<file path="src/rtl/misaligned_access_unit.sv">
// misaligned_access_unit: passes aligned loads/stores straight to data_memory and
// splits misaligned halfword/word accesses into sequential byte accesses while stalling the core.
module misaligned_access_unit #(
    parameter int ADDR_WIDTH = 32,
    parameter int DATA_WIDTH = 32,
    parameter int CNT_WIDTH  = 16
) (
    input  logic                  clk,
    input  logic                  rstn,
    input  logic                  req_read,
    input  logic                  req_write,
    input  logic [ADDR_WIDTH-1:0] req_addr,
    input  logic [DATA_WIDTH-1:0] req_wdata,
    input  logic [1:0]            req_type,
    input  logic                  req_unsigned,
    output logic                  stall,
    output logic [DATA_WIDTH-1:0] rdata,
    output logic [ADDR_WIDTH-1:0] mem_address,
    output logic [DATA_WIDTH-1:0] mem_write_data,
    output logic                  mem_read,
    output logic                  mem_write,
    output logic [1:0]            mem_ls_type,
    output logic                  mem_unsigned,
    input  logic [DATA_WIDTH-1:0] mem_read_data,
    output logic [CNT_WIDTH-1:0]  misaligned_cnt
);
    localparam logic [1:0] LS_BYTE = 2'b00;
    localparam logic [1:0] LS_HALF = 2'b01;
    localparam logic [1:0] LS_WORD = 2'b10;

    typedef enum logic {IDLE, SPLIT} state_t;

    state_t                r_state, w_next;
    logic [1:0]            r_idx;
    logic [DATA_WIDTH-1:0] r_buf;
    logic [DATA_WIDTH-1:0] r_wdata;
    logic [ADDR_WIDTH-1:0] r_addr;
    logic                  r_write;
    logic                  r_half;
    logic                  r_unsigned;
    logic [CNT_WIDTH-1:0]  r_cnt;

    logic                  w_req;
    logic [1:0]            w_type;
    logic                  w_mis;
    logic                  w_start;
    logic                  w_last;
    logic [4:0]            w_shift;
    logic [7:0]            w_byte_in;
    logic [7:0]            w_wbyte;
    logic [DATA_WIDTH-1:0] w_asm;
    logic [DATA_WIDTH-1:0] w_ext;

    assign w_req     = req_read | req_write;
    assign w_type    = (req_type == LS_BYTE || req_type == LS_HALF) ? req_type : LS_WORD;
    assign w_mis     = ((w_type == LS_HALF) & req_addr[0]) | ((w_type == LS_WORD) & (|req_addr[1:0]));
    assign w_start   = (r_state == IDLE) & w_req & w_mis;
    assign w_last    = (r_state == SPLIT) & (r_idx == (r_half ? 2'd1 : 2'd3));
    assign w_shift   = {r_idx, 3'b000};
    assign w_byte_in = mem_read_data[7:0];
    assign w_wbyte   = r_wdata[w_shift +: 8];
    // The final byte is still on the memory bus, so merge it live rather than waiting a cycle.
    assign w_asm     = r_buf | ({{(DATA_WIDTH-8){1'b0}}, w_byte_in} << w_shift);
    assign w_ext     = r_half ? {{16{~r_unsigned & w_asm[15]}}, w_asm[15:0]} : w_asm;
    assign misaligned_cnt = r_cnt;

    always_ff @(posedge clk or negedge rstn) begin
        if (!rstn)
            r_state <= IDLE;
        else
            r_state <= w_next;
    end

    always_comb begin
        w_next = w_start ? SPLIT : w_last ? IDLE : r_state;
    end

    // Outputs are gated by rstn so an abandoned split stops driving memory immediately.
    always_comb begin
        stall          = 1'b0;
        rdata          = '0;
        mem_address    = '0;
        mem_write_data = '0;
        mem_read       = 1'b0;
        mem_write      = 1'b0;
        mem_ls_type    = LS_BYTE;
        mem_unsigned   = 1'b0;
        if (rstn && r_state == SPLIT) begin
            mem_address    = r_addr + ADDR_WIDTH'(r_idx);
            mem_write_data = {{(DATA_WIDTH-8){1'b0}}, w_wbyte};
            mem_read       = ~r_write;
            mem_write      = r_write;
            mem_unsigned   = 1'b1;
            stall          = ~w_last;
            rdata          = (w_last & ~r_write) ? w_ext : '0;
        end else if (rstn && w_req) begin
            mem_address    = req_addr;
            mem_read       = ~req_write;
            mem_write      = req_write;
            mem_ls_type    = w_mis ? LS_BYTE : w_type;
            mem_unsigned   = w_mis | req_unsigned;
            mem_write_data = w_mis ? {{(DATA_WIDTH-8){1'b0}}, req_wdata[7:0]} : req_wdata;
            stall          = w_mis;
            rdata          = (w_mis | req_write) ? '0 : mem_read_data;
        end
    end

    always_ff @(posedge clk or negedge rstn) begin
        if (!rstn) begin
            r_idx      <= '0;
            r_buf      <= '0;
            r_wdata    <= '0;
            r_addr     <= '0;
            r_write    <= 1'b0;
            r_half     <= 1'b0;
            r_unsigned <= 1'b0;
            r_cnt      <= '0;
        end else if (w_start) begin
            r_idx      <= 2'd1;
            r_buf      <= {{(DATA_WIDTH-8){1'b0}}, w_byte_in};
            r_wdata    <= req_wdata;
            r_addr     <= req_addr;
            r_write    <= req_write;
            r_half     <= (w_type == LS_HALF);
            r_unsigned <= req_unsigned;
        end else if (r_state == SPLIT) begin
            r_buf[w_shift +: 8] <= w_byte_in;
            r_idx               <= r_idx + 2'd1;
            if (w_last && !(&r_cnt))
                r_cnt <= r_cnt + CNT_WIDTH'(1);
        end
    end
endmodule

</file>
<file path="config.mk">
export PLATFORM = asap7
export DESIGN_NAME = misaligned_access_unit
export DESIGN_NICKNAME = d
export VERILOG_FILES = /design/src/rtl/misaligned_access_unit.sv
export SDC_FILE = /design/constraint.sdc
export NUM_CORES = 1
export LEC_CHECK = 0
export BUFFER_PORTS_ARGS = -buffer_cell BUFx4_ASAP7_75t_R
export CORE_ASPECT_RATIO = 1.5
export CORE_MARGIN = 3
export CORE_UTILIZATION = 50
export CORNER = BC
export CTS_BUF_LIST = BUFx8_ASAP7_75t_R
export CTS_CLUSTER_SIZE = 16
export DETAILED_ROUTE_END_ITERATION = 12
export HOLD_SLACK_MARGIN = 6.0
export PLACE_DENSITY = 0.89
export SYNTH_ARGS = -nofsm -noshare
export SYNTH_HDL_FRONTEND = slang
export SYNTH_SLANG_ARGS = --single-unit
export TNS_END_PERCENT = 1
</file>
<file path="constraint.sdc">
# times in ps, capacitances in fF
create_clock -name clk -period 300 [get_ports clk]
set_input_delay 60 -clock clk [delete_from_list [all_inputs] [get_ports clk]]
set_output_delay 60 -clock clk [all_outputs]
set_load 5 [all_outputs]
</file>
# Yosys cells after proc, flatten, opt, wreduce, memory -nomap -nowiden
# Index checks and enable logic that the tools add are counted.
op_classes:
  addsub: 4
  n_eq_ne: 4
  shift: 4
  muxes: 30
  bitwise_logic: 18
  n_reduce_logical: 11
ops:
  columns: ["operator", "n"]
  rows:
  - ["32-bit two-way mux", 12]
  - ["32-bit by 2-bit adder with 32-bit output", 1]
  - ["32-bit bitwise mux", 1]
  - ["32-bit OR", 1]
  - ["8-bit by 7-bit variable shift with 32-bit output (first input constant)", 1]
  - ["32-bit by 6-bit indexed part select with 8-bit output", 1]
  - ["8-bit by 7-bit indexed part select with 32-bit output", 1]
  - ["8-bit by 5-bit << shifter with 32-bit output", 1]
  - ["16-bit by 1-bit adder with 16-bit output (second input constant)", 1]
  - ["16-bit AND reduction", 1]
  - ["2-bit two-way mux", 7]
  - ["1-bit two-way mux", 10]
  - ["1-bit bitwise AND", 7]
  - ["5-bit negator with 7-bit output", 1]
  - ["1-bit inverter", 6]
  - ["2-bit by 1-bit == test with 1-bit output (second input constant)", 2]
  - ["1-bit OR", 4]
  - ["2-bit nonzero test", 2]
  - ["1-bit logical AND", 3]
  - ["3-bit AND reduction", 1]
  - ["2-bit by 1-bit adder with 2-bit output (second input constant)", 1]
  - ["2-bit == test", 1]
  - ["2-bit == test (second input constant)", 1]
  - ["2-bit logical NOT", 1]
  - ["3 further kinds", 3]
totals:
  regBits: 118
  inputBits: 103
  output_inout_bits: 118

# Logic depth before layout (Yosys ltp)
# Gate-level depths: netlist of run 1.
depth:
  depth_word: 10
  depth_mapped: 10
  ltp_nobuf: 8

# Least setup slack after synthesis of run 1
# No wires, ideal clock.
synth_timing:
  kind: "register -> output"
  from: "reg r_idx[0]"
  to: "out mem_address[24]"
  t_arrival_ps: 286.0
  required_ps: 240.0
  slack_ps: -46.0
  path_stages_with_launch: 11
  path_buffers: 2
  path_cell_list: "DFFASRHQNx1 > BUFx2 > OR2x2 > INVx1 > FAx1 > OR5x1 > OR3x1 > BUFx6f > OR3x2 > XOR2x2 > AO32x1"
synth_via:
  elab_chain_len: 2
synth_rtl:
  columns: ["item", "line", "source"]
  rows:
  - ["start: declaration", "34", "logic [1:0] r_idx;"]
  - ["start signal: assignment", "128", "r_idx <= r_idx + 2'd1;"]
  - ["32-bit by 2-bit adder with 32-bit output", "89", "mem_address = r_addr + ADDR_WIDTH'(r_idx);"]
  - ["32-bit two-way mux", "88", "if (rstn && r_state == SPLIT) begin"]
  - ["end: declaration", "18", "output logic [ADDR_WIDTH-1:0] mem_address,"]
# Every way passes these cells.

# Worst setup path after layout of run 1
layout_timing:
  from: "reg r_addr[0]"
  to: "out mem_address[30]"
layout_via:
  elab_chain_len: 2
layout_rtl:
  columns: ["item", "line", "source"]
  rows:
  - ["start: declaration", "37", "logic [ADDR_WIDTH-1:0] r_addr;"]
  - ["start signal: assignment", "122", "r_addr <= req_addr;"]
  - ["32-bit by 2-bit adder with 32-bit output", "89", null]
  - ["32-bit two-way mux", "88", null]
# Every way passes these cells.

==> results.sh, run 1 <==
export IMPL_yosys_top_cells_area="DFFASRHQNx1, AO21x1, AO32x1"
export IMPL_relSlewSlack=0.591
export IMPL_path_max_fanout=5
export IMPL_setup_tns_ps=-1596
export IMPL_layout_nets=1232
export IMPL_post_drt_wl_per_cell_microns=2.47
export IMPL_max_slew_worst_pin_slew_ps=131
export IMPL_die_w_microns=17.8
export IMPL_grt_max_degree=66
export IMPL_hold_violations=0
export IMPL_r2r_cells=5
export IMPL_fmax_ghz=2.75
export IMPL_synth_ff_type="DFFASRHQNx1"
export IMPL_ir_worst_vdd_mv=6.51
export IMPL_setup_viol=60
export IMPL_min_path_type="input pin to asynchronous set/reset pin"
export IMPL_cp_start_kind="flip-flop"
export IMPL_first_iter_violations=312
export IMPL_setup_ws_ps=-64.3
export IMPL_gr_total_overflow=0
export IMPL_cp_end_kind="output port"
export IMPL_root_buffer="BUFx8"
export IMPL_ioPinCount=221
export IMPL_dr_wl_m4_microns=499
export IMPL_dpl_hpwl_microns=2480
export IMPL_skew_ps=2.59
export IMPL_synth_cells=775
export IMPL_reg2reg_slack_ps=71
export IMPL_cp_data_arrival_time_ps=304
export IMPL_clkTransAtPathRegs_ps=11
export IMPL_num_rows=64
export IMPL_violations="negative setup slack"
export IMPL_wl_m3_microns=1520
export IMPL_cp_required_ps=240
export IMPL_status="finished, violations left"
export IMPL_grt_pass1_vias=8600
export IMPL_wirelength_microns=3140
export IMPL_gp_congestion=0.553
export IMPL_drive_above_1_share=0.401
export IMPL_cts_tree="done"
export IMPL_final_util=0.702
export IMPL_cts_max_level=4
export IMPL_die_area_sq_um=421
export IMPL_drv_slew=0
export IMPL_cts_buffers_inserted=17
export IMPL_fp_dieH_microns=23.7
export IMPL_clock_sinks=118
export IMPL_crit_type="flip-flop to output port"
export IMPL_insertion_delay_ps=47
export IMPL_area_delta_synth_final_pct=36.3
export IMPL_clock_path_buffers=2
export IMPL_drc=0
export IMPL_firstDrtPassIters=4
export IMPL_rsz0062_at_grt="true"
export IMPL_yosys_register_bits=118
export IMPL_yosys_area_top_type_share=0.429
export IMPL_worstReg2RegStart="misaligned_cnt[1]$_DFFE_PN0P_"
export IMPL_antenna_cells=0
export IMPL_r2r_end="misaligned_cnt[13]$_DFFE_PN0P_"
export IMPL_post_cts_setup_buffers=0
export IMPL_avgSynthCellArea_sq_um=0.135
export IMPL_period_share=1.21
export IMPL_ant_nets=0
export IMPL_p_leak_nw=80.1
export IMPL_port_buffers=220
export IMPL_coreArea_sq_um=202
export IMPL_grt_total_usage=0.0882
export IMPL_yosysTopAreaCell="DFFASRHQNx1"
export IMPL_async_reset_ff_frac=1.00
export IMPL_via_count=9219
export IMPL_max_cap_violations=0
export IMPL_fin_total_pwr_w=0.00382
export IMPL_syn_cell_area_sq_um=104
export IMPL_min_period_ps=364
export IMPL_grt_pass1_wl_microns=4740
export IMPL_power_density_mw_per_mm2=26900
export IMPL_start_util=0.515
export IMPL_synth_seq_area_share=0.429
export IMPL_wl_m2_microns=851
export IMPL_dp_slack_ps=-22.4
export IMPL_yosys_warnings=1
export IMPL_via_per_inst=7.26
export IMPL_synth_distinct_cells=30
## metrics by stage
step / area, sq um / hold slack, ps / cells
global placement: 137 / 39.8 / 1237
CTS: 142 / 23.2 / 1269
finish: 142 / 25.0 / 1269
global route: 142 / 21.7 / 1269
detailed placement: 137 / 40.1 / 1237
floorplan: 109 / 38.2 / 892
## cell usage in the layout, fill, tap and decap left out, types with 4 or more instances in the layout
master       synthesis  layout
AND2x2              68      68
AND3x1               7       7
AO21x1             126     126
AO32x1              89      85
AO32x2               0       4
BUFx3                0      48
BUFx4                0     200
BUFx6f               1      27
BUFx8                0      22
DFFASRHQNx1        118     118
INVx1               75      76
INVx3                0       4
NAND2x1             37      37
NOR2x1              62      61
OA211x2             18      18
OA21x2              13      13
OAI21x1             12      12
OR2x2               12      12
OR3x1               19      17
OR3x2                3       5
OR4x1               11      11
OR5x1               12      11
TIEHIx1              1     118
XNOR2x2             11      11
XOR2x2               7       7
## cell usage after synthesis, types with 2 or more instances
cell         instances
OR3x1               19
NAND2x1             37
AND2x2              68
AO32x1              89
DFFASRHQNx1        118
BUFx2               59
OA21x2              13
NOR2x1              62
INVx1               75
OR3x4                3
OR3x2                3
OR4x1               11
OR5x1               12
OR4x2                3
OA211x2             18
XNOR2x2             11
AO21x1             126
AND3x1               7
XOR2x2               7
OR2x2               12
OAI21x1             12
OR2x4                2
## worst max-delay path by stage
stage	slack, ps	startpoint	cells after the start	to
2_1_floorplan	-35	r_idx[0]$_DFFE_PN0P_	10	mem_address[28]
3_5_place_dp	-22	r_addr[0]$_DFFE_PN0P_	9	mem_address[30]
3_3_place_gp	-22	r_addr[0]$_DFFE_PN0P_	9	mem_address[30]
4_1_cts	-65	r_addr[0]$_DFFE_PN0P_	9	mem_address[30]
5_1_grt	-74	r_addr[0]$_DFFE_PN0P_	9	mem_address[30]
6_report	-64	r_addr[0]$_DFFE_PN0P_	9	mem_address[30]
## critical path, stage by stage (launching register included)
cell and delay (ps):
DFFASRHQNx1 42, OR2x2 21, INVx2 7, FAx1 15
OR5x1 33, OR3x2 32, OR5x1 39, XOR2x2 22
AO32x2 27, BUFx6f 15
## power by group
part	leakage [nW]	internal [W]	switching, W
combinational	63.1	0.00107	0.00106
sequential	13.2	0.000923	0.000192
clock	3.76	0.000342	0.000236
## routing by layer
layer,up-vias,track usage,part of all wire
M1,3343,-,-
M2,4940,0.157,0.27
M3,788,0.178,0.48
M4,148,0.0507,0.16
M5,0,0.0483,0.085
M6,0,0,0
M7,-,0,0
## cell families after synthesis
family / count (synthesis) / share of synthesized area
buffers and inverters: 135 / 0.0741
other: 1 / 0.000420
xor gates and xnor gates: 18 / 0.0277
DFF: 118 / 0.429
adders and majority gates: 2 / 0.00322
and+or+nand+nor: 242 / 0.213
AOI/OAI and AO/OA: 259 / 0.253
## area by class of cell
cell class / instances / area, sq um
tie cells: 118 / 5.16
flip-flops and latches: 118 / 44.7
clock buffers: 22 / 3.85
repair buffers: 277 / 28.8
well taps: 128 / 3.73
multi-input cells: 521 / 51.9
inverters: 75 / 3.31
clock inverters: 10 / 0.656
fillers: 994 / 60.3
## repair_timing
action	CTS	global route
hold endpoints to repair	0	0
hold buffers	0	0
resized for setup	49	4
pin swaps	15	4
endpoints found under the setup margin	79	70
## flip-flops by register name, indices dropped and copies added (netlist names)
| register | cells |
|---|---|
| r_buf | 32 |
| r_half | 1 |
| r_idx | 2 |
| r_wdata | 32 |
| misaligned_cnt | 16 |
| r_write | 1 |
| r_state | 1 |
| r_unsigned | 1 |
| r_addr | 32 |
(Power assumes the default switching activity.)
==> inputs of run 2 (changes only) <==
Settings changed: CORE_ASPECT_RATIO 1.5 to not set, CORE_MARGIN 3 to not set.
==> run 2 against run 1 <==
  * The run still ends with negative setup slack unresolved
  * Critical path depth unchanged
  * Worst setup slack worse by 6.3 ps
  * Cell count down 1.6%
  * Power up 1.0%
  * Worst hold slack worse by 12 ps
  * Clock skew down 0.080 ps
  * Count of clock-buffer cells in the layout down 2
  * Sequential power about the same
  * Fmax down 1.7%
  * Routed wire length down 14%
  * First-iteration DRC count up 13%
  * Combinational power up 3%
  * Critical endpoint unchanged
  * Largest power group unchanged
  * Highest routed layer unchanged
==> results.sh, run 2 (synthesis gave the netlist of run 1 again) <==
export IMPL_coreArea_sq_um=206
export IMPL_gp_congestion=0.580
export IMPL_r2r_cells=6
export IMPL_gr_total_overflow=0
export IMPL_fp_dieH_microns=16.4
export IMPL_wirelength_microns=2710
export IMPL_fillers=990
export IMPL_reg_top3="r_addr: 32 flops, r_buf: 32 flops, r_wdata: 32 flops"
export IMPL_cp_end_kind="output port"
export IMPL_cp_required_ps=240
export IMPL_crit_family="simple AND/OR/NAND/NOR gates"
export IMPL_post_drt_wl_per_cell_microns=2.17
export IMPL_dp_cells=1215
export IMPL_port_buffers=220
export IMPL_reg2reg_slack_ps=69
export IMPL_cts_tree="done"
export IMPL_status="finished, violations left"
export IMPL_skew_ps=2.51
export IMPL_critPathBufInv=2
export IMPL_p_sw_w=0.00151
export IMPL_grt_total_usage=0.121
export IMPL_power_density_mw_per_mm2=26900
export IMPL_clock_path_buffers=2
export IMPL_clockPowerShare=0.148
export IMPL_final_cell_mix="BUFx4, AO21x1, DFFASRHQNx1, TIEHIx1, AO32x1"
export IMPL_layout_nets=1234
export IMPL_multi_input_area_sq_um=52.1
export IMPL_drv_slew=0
export IMPL_worstReg2RegStart="r_idx[1]$_DFFE_PN0P_"
export IMPL_grt_pass1_wl_microns=4190
export IMPL_die_w_microns=16.4
export IMPL_rsz0062_at_grt="true"
export IMPL_cp_data_arrival_time_ps=311
export IMPL_layout_commonest_cell="BUFx4"
export IMPL_dr_wl_m4_microns=376
export IMPL_firstDrtPassIters=4
export IMPL_crit_type="flip-flop to output port"
export IMPL_antenna_cells=0
export IMPL_period_share=1.24
export IMPL_grt_pass1_vias=8401
export IMPL_drc=0
export IMPL_clkTransAtPathRegs_ps=11
export IMPL_max_slew_worst_pin_slew_ps=111
export IMPL_wl_m3_microns=1310
export IMPL_insertion_delay_ps=47
export IMPL_holdWs_ps=12.5
export IMPL_area_delta_synth_final_pct=37.8
export IMPL_relSlewSlack=0.654
export IMPL_ant_nets=0
export IMPL_instances_no_fill=1249
export IMPL_slowest_delay_ps=42
export IMPL_max_cap_violations=0
export IMPL_grt_max_degree=64
export IMPL_num_rows=53
export IMPL_min_period_ps=371
export IMPL_seqPwrFrac=0.286
export IMPL_setup_tns_ps=-1757
export IMPL_violations="negative setup slack"
export IMPL_start_util=0.507
export IMPL_dpl_hpwl_microns=2000
export IMPL_drive_above_1_share=0.402
export IMPL_ir_worst_vdd_mv=8.27
export IMPL_seq_area_sq_um=44.7
export IMPL_via_count=9175
export IMPL_crit_path_frequent_cell="OR5x1"
export IMPL_r2r_end="misaligned_cnt[9]$_DFFE_PN0P_"
export IMPL_comb_power_share=0.566
export IMPL_setup_viol=77
export IMPL_root_buffer="BUFx8"
export IMPL_dp_slack_ps=-25.3
export IMPL_path_max_fanout=5
export IMPL_p_leak_nw=84.4
export IMPL_p_int_w=0.00235
export IMPL_switching_share=0.391
export IMPL_cp_start_kind="flip-flop"
export IMPL_crit_path_top_delay_cell="DFFASRHQNx1"
export IMPL_ioPinCount=221
export IMPL_setup_ws_ps=-70.6
export IMPL_path_cells="OR2x2, INVx2, FAx1, OR5x1, OR3x2, OR5x1, XOR2x2, AO32x2, BUFx6f"
export IMPL_first_iter_violations=351
export IMPL_cts_buffers_inserted=17
export IMPL_die_area_sq_um=270
export IMPL_min_path_type="input pin to asynchronous set/reset pin"
export IMPL_wl_m2_microns=861
export IMPL_cts_max_level=4
export IMPL_fmax_ghz=2.70
export IMPL_hold_violations=0
export IMPL_clock_sinks=118
export IMPL_via_per_inst=7.35
## run 2: worst max-delay path by stage
stage	depth (start not counted)	slack, ps	endpoint	start
after floorplan	10	-35	mem_address[28]	r_idx[0]$_DFFE_PN0P_
after global routing	9	-77	mem_address[30]	r_idx[0]$_DFFE_PN0P_
final	9	-71	mem_address[30]	r_idx[0]$_DFFE_PN0P_
after CTS	10	-70	mem_address[22]	r_addr[0]$_DFFE_PN0P_
after global placement	10	-21	mem_address[22]	r_addr[0]$_DFFE_PN0P_
after detailed placement	10	-25	mem_address[22]	r_addr[0]$_DFFE_PN0P_
## run 2: per-layer routing
metal	share of wire	GRT usage
M5	0.059	0.0455
M6	0	0
M2	0.32	0.267
M7	0	0
M4	0.14	0.0447
M3	0.48	0.240
## run 2: area by class of cell
cell class / instances / share of cell area
multi-input cells: 521 / 0.362
flip-flops and latches: 118 / 0.311
repair buffers: 279 / 0.215
tie cells: 118 / 0.0359
clock buffers: 20 / 0.0244
inverters: 75 / 0.0230
well taps: 106 / 0.0215
clock inverters: 12 / 0.00660
## run 2: what timing repair did
action,in CTS,in global routing
pin swaps,46,17
setup buffers,0,2
hold buffers,0,0
resized for setup,113,17
endpoints found under the setup margin,61,97
## run 2: per-stage QoR
| stage | cell area, sq um | power, W | util |
|---|---|---|---|
| after global routing | 144 | 0.00397 | 0.699 |
| after detailed placement | 136 | 0.00319 | 0.661 |
| after global placement | 136 | 0.00316 | 0.661 |
| after floorplan | 109 | 0.00266 | - |
| after CTS | 143 | 0.00382 | 0.695 |
| final | 144 | 0.00386 | 0.699 |
## run 2: power by group through the flow
stage                     Combinational, W  Sequential, W  Clock [W]
after floorplan                    0.00152        0.00114          0
after global placement             0.00206        0.00111          0
after detailed placement           0.00208        0.00111          0
after CTS                          0.00214        0.00110   0.000575
after global routing               0.00226        0.00112   0.000595
final                              0.00219        0.00110   0.000573
==> inputs of run 3 (changes only) <==
Settings changed: CORE_ASPECT_RATIO set to 0.8, SETUP_SLACK_MARGIN set to 5.0.
==> run 3 against run 2 <==
  * The run still ends with negative setup slack unresolved
  * Critical path depth increased by 1
  * Final area fell by 2.0%
  * Routed wire length about the same
  * Critical endpoint unchanged
  * Largest power group unchanged
==> results.sh, run 3 (synthesis gave the netlist of run 1 again) <==
export IMPL_ir_worst_vdd_mv=9.46
export IMPL_status="finished, violations left"
export IMPL_ant_nets=0
export IMPL_first_iter_violations=301
export IMPL_cp_required_ps=240
export IMPL_reg2reg_slack_ps=67
export IMPL_grt_max_degree=64
export IMPL_multi_input_area_sq_um=51.8
export IMPL_p_leak_nw=80.1
export IMPL_cp_data_arrival_time_ps=308
export IMPL_clock_sinks=118
export IMPL_via_per_inst=7.47
export IMPL_fmax_ghz=2.72
export IMPL_drive_above_1_share=0.400
export IMPL_postCtsHoldBufs=0
export IMPL_drv_slew=0
export IMPL_setup_tns_ps=-1844
export IMPL_grt_pass1_wl_microns=4190
export IMPL_grt_pass1_vias=8352
export IMPL_die_area_sq_um=271
export IMPL_min_period_ps=368
export IMPL_fillers=1012
export IMPL_worstReg2RegStart="r_idx[1]$_DFFE_PN0P_"
export IMPL_clock_path_buffers=2
export IMPL_hold_violations=0
export IMPL_cts_tree="done"
export IMPL_final_cell_mix="BUFx4, AO21x1, DFFASRHQNx1, TIEHIx1, AO32x1"
export IMPL_layout_commonest_cell="BUFx4"
export IMPL_start_util=0.511
export IMPL_relSlewSlack=0.573
export IMPL_max_slew_worst_pin_slew_ps=137
export IMPL_port_buffers=220
export IMPL_wirelength_microns=2710
export IMPL_cts_buffers_inserted=17
export IMPL_root_buffer="BUFx8"
export IMPL_ioPinCount=221
export IMPL_dp_slack_ps=-28.1
export IMPL_setup_viol=60
export IMPL_cp_start_kind="flip-flop"
export IMPL_coreArea_sq_um=204
export IMPL_gr_total_overflow=0
export IMPL_seq_area_sq_um=44.7
export IMPL_skew_ps=2.74
export IMPL_antenna_cells=0
export IMPL_area_delta_synth_final_pct=35.1
export IMPL_gp_congestion=0.596
export IMPL_min_path_type="input pin to flip-flop"
export IMPL_worstHoldEndpoint="r_addr[30]$_DFFE_PN0P_"
export IMPL_reg_top3="r_addr: 32 flops, r_buf: 32 flops, r_wdata: 32 flops"
export IMPL_insertion_delay_ps=47
export IMPL_dpl_hpwl_microns=2000
export IMPL_die_w_microns=18.1
export IMPL_dp_cells=1200
export IMPL_cp_end_kind="output port"
export IMPL_power_density_mw_per_mm2=26800
export IMPL_num_rows=47
export IMPL_drc=0
export IMPL_setup_ws_ps=-68.2
export IMPL_cts_max_level=4
export IMPL_max_cap_violations=0
export IMPL_min_delay_start="req_addr[30]"
export IMPL_layout_nets=1232
export IMPL_violations="negative setup slack"
export IMPL_via_count=9224
export IMPL_period_share=1.23
export IMPL_clkTransAtPathRegs_ps=13
export IMPL_final_util=0.690
export IMPL_fp_dieH_microns=14.9
export IMPL_r2r_cells=6
export IMPL_whs_path_depth=2
export IMPL_instances_no_fill=1235
export IMPL_path_max_fanout=6
export IMPL_r2r_end="misaligned_cnt[9]$_DFFE_PN0P_"
export IMPL_rsz0062_at_grt="true"
export IMPL_holdWs_ps=31.1
export IMPL_grt_total_usage=0.119
export IMPL_crit_type="flip-flop to output port"
export IMPL_post_drt_wl_per_cell_microns=2.19
export IMPL_firstDrtPassIters=4
[run 3: worst max path at each step]
stage	slack [ps]	cells past startpoint	start	endpoint
3_3_place_gp	-25	10	r_addr[0]$_DFFE_PN0P_	mem_address[30]
6_report	-68	10	r_addr[0]$_DFFE_PN0P_	mem_address[30]
2_1_floorplan	-35	10	r_idx[0]$_DFFE_PN0P_	mem_address[28]
5_1_grt	-77	11	r_addr[0]$_DFFE_PN0P_	mem_address[31]
3_5_place_dp	-28	10	r_addr[0]$_DFFE_PN0P_	mem_address[30]
4_1_cts	-76	10	r_idx[0]$_DFFE_PN0P_	mem_address[30]
[run 3: final cells by class]
type,count,share of cell area
clock buffers,18,0.0224
clock inverters,14,0.00725
inverters,75,0.0234
multi-input cells,521,0.368
flip-flops and latches,118,0.318
well taps,94,0.0195
tie cells,118,0.0366
repair buffers,277,0.205
[run 3: routing by layer]
layer | track usage | wire [microns]
M7 | 0 | 0
M6 | 0 | 0
M5 | 0.0407 | 138
M4 | 0.0503 | 422
M3 | 0.223 | 1250
M2 | 0.278 | 891
[run 3: power by group]
group	internal, W	leakage, nW	total (W)	switching (W)
registers	0.000923	13.2	0.00111	0.000187
logic	0.00107	63.5	0.00212	0.00105
clock network	0.000291	3.42	0.000542	0.000252
total	0.00228	80.1	0.00377	0.00149
[run 3: metrics by stage]
| stage | total power (W) | area [sq um] |
|---|---|---|
| 3_3_place_gp | 0.00315 | 135 |
| 6_report | 0.00377 | 141 |
| 2_1_floorplan | 0.00266 | 109 |
| 5_1_grt | 0.00388 | 141 |
| 3_5_place_dp | 0.00318 | 135 |
| 4_1_cts | 0.00375 | 140 |
[run 3: repair_timing]
item                                    in CTS  in global routing
setup buffers                                2                  1
endpoints found under the setup margin      68                 70
gates resized for setup                     39                 14
pin swaps                                   21                 11
cloned                                       0                  0
hold endpoints to repair                     0                  0
[run 3: worst max-delay path, cell delays in order, from the launching register on]
cell	delay [ps]
DFFASRHQNx1	43
OR2x2	22
INVx2	8
FAx1	16
OR5x1	34
OR3x1	24
BUFx6f	16
OR5x1	33
XOR2x2	23
AO32x2	25
BUFx6f	15
